[src/rtl/ram_arbiter_pkg.sv]
// ram_arbiter_pkg: shared bus width, FSM state encoding and requester IDs
// for the two-port RAM arbiter.
`default_nettype none

package ram_arbiter_pkg;

    localparam int WORD_BUS = 64;

    // Requester IDs double as bit positions in the one-hot grant vector.
    localparam logic ID_IF  = 1'b0;
    localparam logic ID_MEM = 1'b1;

    typedef enum logic [1:0] {
        ST_IDLE   = 2'd0,
        ST_ACCESS = 2'd1,
        ST_RESP   = 2'd2
    } state_t;

endpackage

`default_nettype wire

[src/rtl/ram_arb_pick.sv]
// ram_arb_pick: one-hot grant between the IF and MEM requesters.
// ptr=0 favours MEM on contention, ptr=1 favours IF.
`default_nettype none

module ram_arb_pick
    import ram_arbiter_pkg::*;
(
    input  logic       if_valid,
    input  logic       mem_valid,
    input  logic       ptr,
    output logic [1:0] grant
);

    always_comb begin
        grant         = '0;
        grant[ID_MEM] = mem_valid && (!if_valid || !ptr);
        grant[ID_IF]  = if_valid && (!mem_valid || ptr);
    end

endmodule

`default_nettype wire

[src/rtl/ram_arbiter.sv]
// ram_arbiter: IDLE/ACCESS/RESP arbiter sharing one RAM between IF and MEM.
// Define RAM_ARB_ROUND_ROBIN_EN for alternating grants; default is MEM priority.
`default_nettype none

module ram_arbiter
    import ram_arbiter_pkg::*;
#(
    parameter int DATA_W = WORD_BUS
) (
    input  logic              cpu_clk_50M,
    input  logic              rst,

    input  logic              if_req_valid,
    output logic              if_req_ready,
    input  logic [DATA_W-1:0] if_addr,
    output logic              if_rsp_valid,
    input  logic              if_rsp_ready,
    output logic [DATA_W-1:0] if_rsp_data,

    input  logic              mem_req_valid,
    output logic              mem_req_ready,
    input  logic              mem_req_we,
    input  logic [DATA_W-1:0] mem_addr,
    input  logic [DATA_W-1:0] mem_wdata,
    input  logic [DATA_W-1:0] mem_wmask,
    output logic              mem_rsp_valid,
    input  logic              mem_rsp_ready,
    output logic [DATA_W-1:0] mem_rsp_data,

    output logic              ram_rd_en,
    output logic              ram_wr_en,
    output logic [DATA_W-1:0] ram_addr,
    output logic [DATA_W-1:0] ram_wr_data,
    output logic [DATA_W-1:0] ram_wmask,
    input  logic [DATA_W-1:0] ram_rd_data
);

    state_t            state;
    logic              id_q;
    logic              we_q;
    logic [DATA_W-1:0] addr_q;
    logic [DATA_W-1:0] wdata_q;
    logic [DATA_W-1:0] wmask_q;
    logic [DATA_W-1:0] rsp_data_q;

    logic [1:0] grant;
    logic       pick_ptr;
    logic       idle_open;
    logic       in_access;
    logic       in_resp;
    logic       rsp_fire;

    // Every strobe is gated by !rst so an abort in ACCESS never commits a write.
    assign idle_open = (state == ST_IDLE) && !rst;
    assign in_access = (state == ST_ACCESS) && !rst;
    assign in_resp   = (state == ST_RESP) && !rst;

    ram_arb_pick u_pick (
        .if_valid  (if_req_valid),
        .mem_valid (mem_req_valid),
        .ptr       (pick_ptr),
        .grant     (grant)
    );

`ifdef RAM_ARB_ROUND_ROBIN_EN
    logic rr_ptr;

    always_ff @(posedge cpu_clk_50M) begin
        if (rst) begin
            rr_ptr <= 1'b0;
        end else if (idle_open && if_req_valid && mem_req_valid) begin
            rr_ptr <= ~rr_ptr;
        end
    end

    assign pick_ptr = rr_ptr;
`else
    assign pick_ptr = 1'b0;
`endif

    assign if_req_ready  = idle_open && grant[ID_IF];
    assign mem_req_ready = idle_open && grant[ID_MEM];

    assign if_rsp_valid  = in_resp && (id_q == ID_IF);
    assign mem_rsp_valid = in_resp && (id_q == ID_MEM);
    assign if_rsp_data   = rsp_data_q;
    assign mem_rsp_data  = rsp_data_q;
    assign rsp_fire      = (if_rsp_valid && if_rsp_ready) || (mem_rsp_valid && mem_rsp_ready);

    assign ram_rd_en   = in_access && !we_q;
    assign ram_wr_en   = in_access && we_q;
    assign ram_wmask   = (in_access && we_q) ? wmask_q : '0;
    assign ram_addr    = addr_q;
    assign ram_wr_data = wdata_q;

    always_ff @(posedge cpu_clk_50M) begin
        if (rst) begin
            state      <= ST_IDLE;
            id_q       <= ID_IF;
            we_q       <= 1'b0;
            addr_q     <= '0;
            wdata_q    <= '0;
            wmask_q    <= '0;
            rsp_data_q <= '0;
        end else begin
            case (state)
                ST_IDLE: begin
                    if (if_req_valid || mem_req_valid) begin
                        state <= ST_ACCESS;
                        if (grant[ID_MEM]) begin
                            id_q    <= ID_MEM;
                            we_q    <= mem_req_we;
                            addr_q  <= mem_addr;
                            wdata_q <= mem_wdata;
                            wmask_q <= mem_wmask;
                        end else begin
                            // IF fetches are reads; write data is left as it was.
                            id_q    <= ID_IF;
                            we_q    <= 1'b0;
                            addr_q  <= if_addr;
                            wmask_q <= '0;
                        end
                    end
                end
                ST_ACCESS: begin
                    rsp_data_q <= we_q ? '0 : ram_rd_data;
                    state      <= ST_RESP;
                end
                ST_RESP: begin
                    if (rsp_fire) begin
                        state <= ST_IDLE;
                    end
                end
                default: begin
                    state <= ST_IDLE;
                end
            endcase
        end
    end

endmodule

`default_nettype wire

[config.mk]
export PLATFORM = ihp-sg13g2
export DESIGN_NAME = ram_arbiter
export DESIGN_NICKNAME = d
export VERILOG_FILES = /design/src/rtl/ram_arbiter_pkg.sv /design/src/rtl/ram_arb_pick.sv /design/src/rtl/ram_arbiter.sv
export SDC_FILE = /design/constraint.sdc
export NUM_CORES = 1
export LEC_CHECK = 0
export BUFFER_PORTS_ARGS = -buffer_cell sg13g2_buf_2
export CAP_MARGIN = 25
export CORE_MARGIN = 20
export CORE_UTILIZATION = 53
export DETAILED_ROUTE_END_ITERATION = 8
export HOLD_SLACK_MARGIN = 0.05
export PLACE_DENSITY = 0.89
export SYNTH_ARGS = -nofsm -noshare
export SYNTH_HDL_FRONTEND = slang
export SYNTH_SLANG_ARGS = --single-unit
export TNS_END_PERCENT = 100
[constraint.sdc]
create_clock -name cpu_clk_50M -period 2.27 [get_ports cpu_clk_50M]
set_clock_uncertainty 0.15 [all_clocks]
set_input_delay 0 -clock cpu_clk_50M [delete_from_list [all_inputs] [get_ports cpu_clk_50M]]
set_output_delay 0 -clock cpu_clk_50M [all_outputs]
set_load 0.1 [all_outputs]
==> results of run 1 <==
## worst register-to-register path, stage by stage (launching register included)
cell	delay, ps
dfrbpq_1	240
nand2b_2	120
nor3_2	340
buf_1	280
buf_1	260
a21o_1	180
dlygate4sd3_1	400
## registers in the layout (all words and copies together), names as in the netlist
signal	flops
if_rsp_data	64
ram_addr	64
ram_wr_data	64
wmask_q	64
state	2
id_q	1
we_q	1
## metal layers
layer	wire [µm]	part of all wire [%]
Metal2	48400	43
Metal5	658	0.59
Metal4	21700	19
Metal3	41500	37
## what timing repair did
action	4_1_cts	5_1_grt
endpoints found under the hold margin	260	0
hold buffers	339	0
gates resized for setup	0	0
## stage by stage
stage / setup WS, ps / cells / hold slack (ps)
floorplan: 847 / 1645 / -51.4
CTS: 272 / 2691 / 64.4
finish: 187 / 2692 / 111
detailed placement: 556 / 2302 / 18.0
global placement: 666 / 2302 / 14.8
global route: 89.9 / 2692 / 80.9
## area by class of cell
| cell class | instances | share of cell area, % |
|---|---|---|
| Antenna cell | 1 | 0.0139 |
| Clock inverter | 1 | 0.0278 |
| Sequential cell | 260 | 32.6 |
| Clock buffer | 49 | 5.18 |
| Inverter | 132 | 1.84 |
| Timing Repair Buffer | 1194 | 35.0 |
| Tie cell | 260 | 4.83 |
| Multi-Input combinational cell | 795 | 20.6 |
## logic make-up (layout without fill, tap and decap cells)
| group | Yosys count | in the layout |
|---|---|---|
| muxes | 64 | 64 |
| other | 1 | 261 |
| and+or+nand+nor | 406 | 406 |
| buffers and inverters | 330 | 1376 |
| DFF | 260 | 260 |
| AOI/OAI and AO/OA | 325 | 325 |
## power breakdown
| group | total, µW | internal, µW | switching, µW |
|---|---|---|---|
| clock | 4420 | 2850 | 1570 |
| sequential | 6870 | 6670 | 203 |
| combinational | 3320 | 996 | 2320 |
| total | 14600 | 10500 | 4100 |
## how the worst max path moves through the flow
stage | slack (ps) | to | cells after the start
3_3_place_gp | 670 | ram_addr[56] | 8
4_1_cts | 270 | if_rsp_data[25] | 6
6_report | 190 | if_rsp_data[37] | 6
3_5_place_dp | 560 | ram_addr[60] | 8
2_1_floorplan | 850 | if_rsp_valid | 7
5_1_grt | 90 | if_rsp_data[37] | 6
## placed cells by master, fill, tap and decap left out
master         count
inv_2              1
nand2_1            3
mux2_1            64
nor3_1           194
inv_4              1
buf_16            57
nor2_1             3
antennanp          1
nor2b_1            2
and2_1            66
nand2b_2           1
and3_1             1
buf_1            193
a21oi_1          130
a21o_1            65
buf_2            637
o21ai_1          130
nand4_1            1
nand3_1          129
dlygate4sd3_1    339
nor3_2             2
tiehi            260
inv_1            131
or2_1              2
dfrbpq_1         260
buf_8             17
nor2_2             1
nand2b_1           1
==> impl_metrics.py, run 1 <==
metrics = {
    "cts": {
        "clk_latency_ps": 300,
        "cts_tree": "built",
        "cts_setup_buffers": 0,
        "cts_max_level": 3,
        "clockBufferDepth": 3,
        "clock_sinks": 260,
        "cts.clk_slew.worst_paths_ps": 30,
        "cts_buffers": 42,
        "clockRootBuffer": "buf_8",
    },
    "worst_setup_path": {
        "critPathCaptureType": "flip-flop",
        "crit_slowest_cell": "dlygate4sd3_1",
        "setup.reg_to_reg.worst_slack_ps": 190,
        "path_delay_family": "buffers and inverters",
        "startpoint": "state[0]",
        "r2r-start": "state[0]",
        "r2r_cells": 6,
        "cp_cell_sequence": "nand2b_2 > nor3_2 > buf_1 > buf_1 > a21o_1 > dlygate4sd3_1",
        "rr_endpoint": "if_rsp_data[37]",
        "cp.required_ps": 2300,
        "startpoint_type": "flip-flop",
        "crit_type": "reg -> reg",
        "crit_top_cell": "buf_1",
        "crit_arrival_ps": 2110,
        "cp_num_buf_inv": 3,
        "slowest_delay_ps": 400,
        "cp_max_fo": 8,
    },
    "worst_hold_path": {
        "holdPathEnd": "ram_wr_data[63]",
        "hp-class": "in -> reg",
        "min_path_cells": 4,
        "min_from": "mem_req_valid",
    },
    "timing": {
        "tns_ps": 0,
        "setup_viol": 0,
        "fmax_mhz": 480,
        "hold_violations": 0,
        "grt_setup_unrepaired": "false",
        "relSlewSlack_pct": 82.3,
        "layout_min_cycle_time_ps": 2080,
        "drv_fanout": 0,
        "finalMaxSlewViolations": 0,
        "worst_pin_slew_ps": 444,
        "min_period_over_period_pct": 91.8,
    },
    "yosys": {
        "synth_compound_area_share_pct": 13.4,
        "synth_xor_area_share_pct": 0,
        "synthMuxAreaShare_pct": 4.89,
        "synth_comb_area_leader": "simple AND/OR/NAND/NOR gates",
        "yosysSeqAreaShare_pct": 53.6,
        "synth.area.top_cells": "dfrbpq_1 54%, nor3_1 7.4%, a21oi_1 5.0%",
        "synth-simple-area-share_pct": 15.6,
        "ys_seq_elements": 260,
        "postSynthCellCount": 1386,
        "yosys_warnings": 1,
        "syn_avg_cell_area_um2": 17.1,
        "synth_area_leader_cell": "dfrbpq_1",
        "ys.flop_type": "dfrbpq_1",
        "synth_top_area_share_pct": 53.6,
        "syn_area_um2": 23800,
        "yosysMostFrequentCell": "dfrbpq_1",
        "synth_common_cells": "260 x dfrbpq_1, 194 x nor3_1, 131 x inv_1, 130 x a21oi_1, 130 x o21ai_1",
        "ys_types": 26,
    },
    "placed_design": {
        "dpl_cell_area_um2": 31500,
        "dpl.hpwl_um": 61200,
        "place_congestion": 0.628,
        "numPortBuffers": 652,
    },
    "final_layout": {
        "layout-drive-gt1-share_pct": 26.6,
        "nets": 3012,
        "multi_input_area_um2": 8050,
        "finalInstanceArea_um2": 39100,
        "final_util_pct": 89.1,
        "syn_to_final_growth_pct": 64.5,
        "seqCellArea_um2": 12700,
        "fillCellCount": 937,
    },
    "drt": {
        "drc_errors": 0,
        "viasPerCell": 6.82,
        "wire_per_inst_um": 41.7,
        "antenna_left": 0,
        "drtIter0Drc": 2599,
        "routed_wl_um": 112000,
        "drt-pass1-iter-count": 5,
        "dr_total_vias": 18400,
    },
    "pwr": {
        "leakage_uw": 0.805,
        "vdd_drop_max_uv": 6200,
        "power.density_nw_per_um2": 374,
        "power.total_uw": 14600,
    },
    "global_route": {
        "antenna_found_initial": 1,
        "grt_util_all_layers_pct": 22.5,
        "grt_pass1_wl_um": 155000,
        "grt_max_degree": 9,
        "gr-max-usage-layer": "Metal2",
        "grt-ovfl-total": 0,
        "grtUsagemetal4_pct": 9.55,
        "grt_util_metal2_pct": 55.3,
        "metal3_usage_pct": 29.0,
        "grt_pass1_vias": 17300,
    },
    "status": {
        "status": "finished, final reports clean",
    },
    "floorplanning": {
        "dieArea_um2": 63400,
        "chipHeight_um": 252,
        "start_util_pct": 54.1,
        "nWellTaps": 0,
        "rows": 55,
        "io_pins": 653,
        "die_x_um": 252,
        "core_area_um2": 43900,
    },
    "run": {
        "maxCapViolCount": 0,
    },
}
Power figures use the tool's default switching activity.
==> run 2, diff against run 1 <==
GPL_TIMING_DRIVEN = 0   (was unset)
==> run 2 against run 1 <==
First-iteration DRC count up 0.92%. Non-clock buffer count grew 126. Count of clock-buffer cells in the layout is the same. Sequential share of layout area is 0.91 points lower. Via count is 5.6% higher. Largest power group unchanged.
==> impl_metrics.py, run 2 (same netlist as run 1, synthesis figures left out) <==
metrics = {
    "drt": {
        "routed_wl_um": 122000,
        "antenna_left": 0,
        "wl_metal3_um": 46400,
        "wl_metal4_um": 23200,
        "drc_errors": 0,
        "drt-pass1-iter-count": 5,
        "dr_total_vias": 19400,
        "drtIter0Drc": 2623,
        "wire_per_inst_um": 43.2,
        "drt-metal2-wl_um": 51600,
        "viasPerCell": 6.88,
    },
    "run": {
        "maxCapViolCount": 0,
    },
    "pwr": {
        "power_switching_uw": 4260,
        "power.share.switching_pct": 28.5,
        "power.density_nw_per_um2": 371,
        "power.total_uw": 14900,
        "leakage_uw": 0.743,
        "p_seq_share_pct": 46.0,
        "p_comb_share_pct": 24.0,
        "p_int_uw": 10700,
        "pwr-share-clk_pct": 30.0,
        "vdd_drop_max_uv": 6840,
    },
    "timing": {
        "fmax_mhz": 445,
        "setup_viol": 0,
        "setup_ws_ps": 23.2,
        "worst_pin_slew_ps": 506,
        "drv_fanout": 0,
        "min_period_over_period_pct": 99.0,
        "relSlewSlack_pct": 79.8,
        "hold_violations": 0,
        "layout_min_cycle_time_ps": 2250,
        "finalMaxSlewViolations": 0,
    },
    "global_route": {
        "grt-ovfl-total": 0,
        "grt_pass1_vias": 17900,
        "antenna_found_initial": 0,
        "grt_max_degree": 11,
        "grt_util_all_layers_pct": 23.0,
        "grt_pass1_wl_um": 159000,
    },
    "placed_design": {
        "dpl_cell_area_um2": 32500,
        "numPortBuffers": 650,
        "place_congestion": 0.620,
        "dpl.hpwl_um": 65100,
        "place_ws_ps": 257,
    },
    "worst_setup_path": {
        "cp.required_ps": 2220,
        "startpoint_type": "flip-flop",
        "critPathCaptureType": "flip-flop",
        "startpoint": "state[1]",
        "crit_arrival_ps": 2200,
        "cp_max_fo": 8,
        "crit_type": "reg -> reg",
        "r2r-start": "state[1]",
    },
    "floorplanning": {
        "nWellTaps": 0,
        "io_pins": 653,
        "core_area_um2": 43900,
        "rows": 55,
        "dieArea_um2": 63400,
        "die_x_um": 252,
        "chipHeight_um": 252,
        "start_util_pct": 54.1,
    },
    "cts": {
        "clockRootBuffer": "buf_8",
        "cts_tree": "built",
        "cts_setup_buffers": 0,
        "clk_latency_ps": 310,
        "cts_buffers": 42,
        "clockBufferDepth": 3,
        "clock_sinks": 260,
        "cts_max_level": 3,
        "cts.clk_slew.worst_paths_ps": 30,
    },
    "final_layout": {
        "num_antenna_cells": 0,
        "finalInstanceArea_um2": 40200,
        "layout-drive-gt1-share_pct": 28.8,
        "layout_commonest_cell": "buf_2",
        "syn_to_final_growth_pct": 69.3,
        "nets": 3138,
        "layout_common_cells": "689 x buf_2, 344 x dlygate4sd3_1, 260 x dfrbpq_1, 260 x tiehi, 219 x buf_1",
    },
    "status": {
        "status": "finished, final reports clean",
    },
    "worst_hold_path": {
        "hp-class": "in -> reg",
        "min_from": "mem_wmask[18]",
    },
}
==> run 2: critical path, stage by stage (launching register included) <==
cell	delay (ps)
dfrbpq_1	170
buf_4	90
buf_1	180
or2_1	130
buf_2	110
buf_8	100
buf_1	270
buf_4	200
buf_1	240
nor3_1	120
nor3_1	280
==> run 2: layout make-up <==
cell class,count,area (µm²)
Buffer,198,2260
Clock buffer,49,2030
Clock inverter,1,10.9
Fill cell,898,3680
Inverter,132,720
Multi-Input combinational cell,795,8050
Sequential cell,260,12700
Tie cell,260,1890
Timing Repair Buffer,1122,12500
==> run 2: power groups by stage <==
stage	Clock [µW]	Sequential [µW]	Combinational, µW
floorplan	0	7780	1080
global placement	0	6840	2720
detailed placement	0	6860	2860
CTS	4260	6810	3290
global route	4550	6880	3670
finish	4480	6870	3580
==> run 2: stage by stage <==
step | TNS, ps | hold WS [ps] | utilization, % | instances
4_1_cts | 0 | 50.2 | 91.4 | 2816
3_3_place_gp | 0 | 13.7 | 71.8 | 2295
5_1_grt | -304 | 72.2 | 91.6 | 2817
6_report | 0 | 86.8 | 91.6 | 2817
2_1_floorplan | 0 | -51.4 | - | 1645
3_5_place_dp | 0 | 19.6 | 73.9 | 2422
==> run 2: worst paths after layout <==
kind	cells after the start	to	slack (ps)
worst min-delay path	4	wmask_q[18]	90
worst max register to register	10	ram_addr[33]	20
worst min register to register	2	ram_addr[22]	140
worst max-delay path	10	ram_addr[33]	20
==> run 2: repair_timing <==
item,CTS,global route
hold buffers,344,0
setup endpoints to repair,18,41
gates resized for setup,1,21
endpoints found under the hold margin,259,0
cloned,0,0
==> run 2: per-layer routing <==
| layer | up-vias | share of wire [%] | GRT usage [%] |
|---|---|---|---|
| Metal1 | 7461 | - | - |
| Metal2 | 9331 | 42 | 57.1 |
| Metal3 | 2492 | 38 | 30.2 |
| Metal4 | 97 | 19 | 8.54 |
| Metal5 | - | 0.46 | 0 |
==> run 3, diff against run 2 <==
ABC_AREA = 1   (was unset)
PLACE_DENSITY = 0.9   (was 0.89)
==> run 3 against run 2 <==
Sequential power about the same. Critical path depth unchanged. Hold slack gained 27 ps. Register-to-register slack improved by 130 ps. Combinational power about the same. Critical path type unchanged. Largest power group unchanged. Highest routed layer unchanged.
==> impl_metrics.py, run 3 <==
metrics = {
    "drt": {
        "dr_total_vias": 19200,
        "wire_per_inst_um": 38.7,
        "drc_errors": 0,
        "antenna_left": 0,
        "viasPerCell": 6.41,
        "routed_wl_um": 116000,
        "drt-pass1-iter-count": 5,
        "drtIter0Drc": 2484,
    },
    "cts": {
        "cts_max_level": 3,
        "cts_setup_buffers": 0,
        "cts_tree": "built",
        "clockRootBuffer": "buf_8",
        "clock_sinks": 260,
        "cts.clk_slew.worst_paths_ps": 30,
        "clk_latency_ps": 300,
        "clockBufferDepth": 3,
        "cts_buffers": 42,
    },
    "pwr": {
        "p_comb_share_pct": 24.2,
        "vdd_drop_max_uv": 7920,
        "leakage_uw": 0.739,
        "power.share.switching_pct": 27.9,
        "p_int_uw": 10700,
        "power.total_uw": 14900,
        "power_switching_uw": 4160,
        "p_seq_share_pct": 46.2,
        "pwr-share-clk_pct": 29.6,
        "power.density_nw_per_um2": 369,
    },
    "placed_design": {
        "place_congestion": 0.650,
        "numPortBuffers": 650,
        "place_ws_ps": 452,
        "dpl.hpwl_um": 63800,
    },
    "yosys": {
        "yosys_warnings": 1,
        "synth_area_leader_cell": "dfrbpq_1",
        "ys.flop_type": "dfrbpq_1",
        "synth_common_cells": "260 x dfrbpq_1, 260 x nor2_1, 199 x inv_1, 131 x o21ai_1, 130 x nand3_1",
        "ys_seq_elements": 260,
        "ys_types": 21,
        "syn_avg_cell_area_um2": 15.1,
        "syn_area_um2": 23500,
        "synth.area.top_cells": "dfrbpq_1 54%, nor2_1 8.0%, o21ai_1 5.0%",
        "yosysSeqAreaShare_pct": 54.1,
        "postSynthCellCount": 1555,
        "synth_top_area_share_pct": 54.1,
    },
    "worst_setup_path": {
        "cp_cell_sequence": "nor2_2 > nand2_2 > inv_2 > buf_4 > buf_1 > buf_4 > buf_1 > nor2_1 > nor3_1 > dlygate4sd3_1",
        "cp.required_ps": 2300,
        "cp_num_buf_inv": 6,
        "cp_max_fo": 8,
        "path_delay_family": "buffers and inverters",
        "startpoint_type": "flip-flop",
        "crit_type": "reg -> reg",
        "slowest_delay_ps": 440,
        "crit_slowest_cell": "dlygate4sd3_1",
        "critPathCaptureType": "flip-flop",
        "crit_arrival_ps": 2140,
    },
    "final_layout": {
        "layout_common_cells": "688 x buf_2, 380 x dlygate4sd3_1, 260 x nor2_1, 260 x dfrbpq_1, 260 x tiehi",
        "seqCellArea_um2": 12700,
        "multi_input_area_um2": 7920,
        "layout_commonest_cell": "buf_2",
        "nets": 3320,
        "num_antenna_cells": 0,
        "syn_to_final_growth_pct": 71.3,
        "fillCellCount": 802,
        "layout-drive-gt1-share_pct": 27.3,
    },
    "floorplanning": {
        "start_util_pct": 53.9,
        "io_pins": 653,
        "nWellTaps": 0,
        "dieArea_um2": 62900,
        "chipHeight_um": 251,
        "die_x_um": 251,
        "core_area_um2": 43700,
        "rows": 55,
    },
    "timing": {
        "setup_viol": 0,
        "tns_ps": 0,
        "fmax_mhz": 473,
        "hold-worst-slack_ps": 113,
        "setup_ws_ps": 158,
        "min_period_over_period_pct": 93.0,
        "hold_violations": 0,
        "worst_pin_slew_ps": 356,
        "finalMaxSlewViolations": 0,
        "relSlewSlack_pct": 85.8,
        "layout_min_cycle_time_ps": 2110,
        "drv_fanout": 0,
        "grt_setup_unrepaired": "false",
    },
    "worst_hold_path": {
        "hp-class": "in -> reg",
    },
    "global_route": {
        "grt_max_degree": 9,
        "grt-ovfl-total": 0,
        "grt_pass1_vias": 18300,
        "grt_util_all_layers_pct": 23.7,
        "antenna_found_initial": 0,
        "grt_pass1_wl_um": 162000,
    },
    "run": {
        "maxCapViolCount": 0,
    },
    "status": {
        "status": "finished, final reports clean",
    },
}
==> run 3: cells by family after synthesis <==
group / Yosys count / share of synthesized area, %
and+or+nand+nor: 724 / 26.1
other: 1 / 0.0308
buffers and inverters: 375 / 12.2
AOI/OAI and AO/OA: 195 / 7.52
DFF: 260 / 54.1
==> run 3: repair_timing <==
action | in CTS | in global routing
setup endpoints to repair | 0 | 2
resized for setup | 0 | 1
endpoints found under the hold margin | 260 | 0
hold buffers | 380 | 0
==> run 3: path summary, 6_finish.rpt <==
path	start	to	slack, ps	cells past startpoint
worst max-delay path	state[0]	ram_wr_data[7]	160	10
worst min-delay path	mem_wmask[32]	wmask_q[32]	110	4
worst max register to register	state[0]	ram_wr_data[7]	160	10
worst min register to register	wmask_q[60]	wmask_q[60]	150	2
==> run 3: through the flow <==
| stage | util [%] | cells | cell area (µm²) |
|---|---|---|---|
| 6_report | 92.3 | 2999 | 40300 |
| 5_1_grt | 92.3 | 2999 | 40300 |
| 4_1_cts | 92.2 | 2999 | 40300 |
| 3_5_place_dp | 73.4 | 2569 | 32100 |
| 3_3_place_gp | 71.6 | 2464 | 31300 |
| 2_1_floorplan | - | 1814 | 25400 |
==> run 3: power by group through the flow <==
stage	logic (µW)	clock network, µW	registers, µW
4_1_cts	3330	4260	6820
6_report	3610	4400	6870
2_1_floorplan	1040	0	7840
3_3_place_gp	2720	0	6850
5_1_grt	3710	4500	6890
3_5_place_dp	2840	0	6870
==> run 3: layout make-up <==
cell class | instances | share of cell area, %
Timing Repair Buffer | 1135 | 31.9
Sequential cell | 260 | 31.6
Multi-Input combinational cell | 919 | 19.6
Clock buffer | 49 | 5.03
Tie cell | 260 | 4.68
Buffer | 173 | 4.39
Inverter | 202 | 2.74
Clock inverter | 1 | 0.0270
==> run 3: worst register-to-register path, stage delays in order, from the launching register on <==
cell and delay (ps):
dfrbpq_1 200, nor2_2 110, nand2_2 90, inv_2 70
buf_4 110, buf_1 210, buf_4 170, buf_1 190
nor2_1 110, nor3_1 140, dlygate4sd3_1 440
==> run 3: metal layers <==
layer	global-route usage, %	wire length [µm]	vias up	part of all wire [%]
Metal3	30.7	43700	2348	38
Metal5	0.0444	557	-	0.48
Metal1	-	-	7619	-
Metal4	9.77	21600	97	19
Metal2	58.2	50300	9157	43
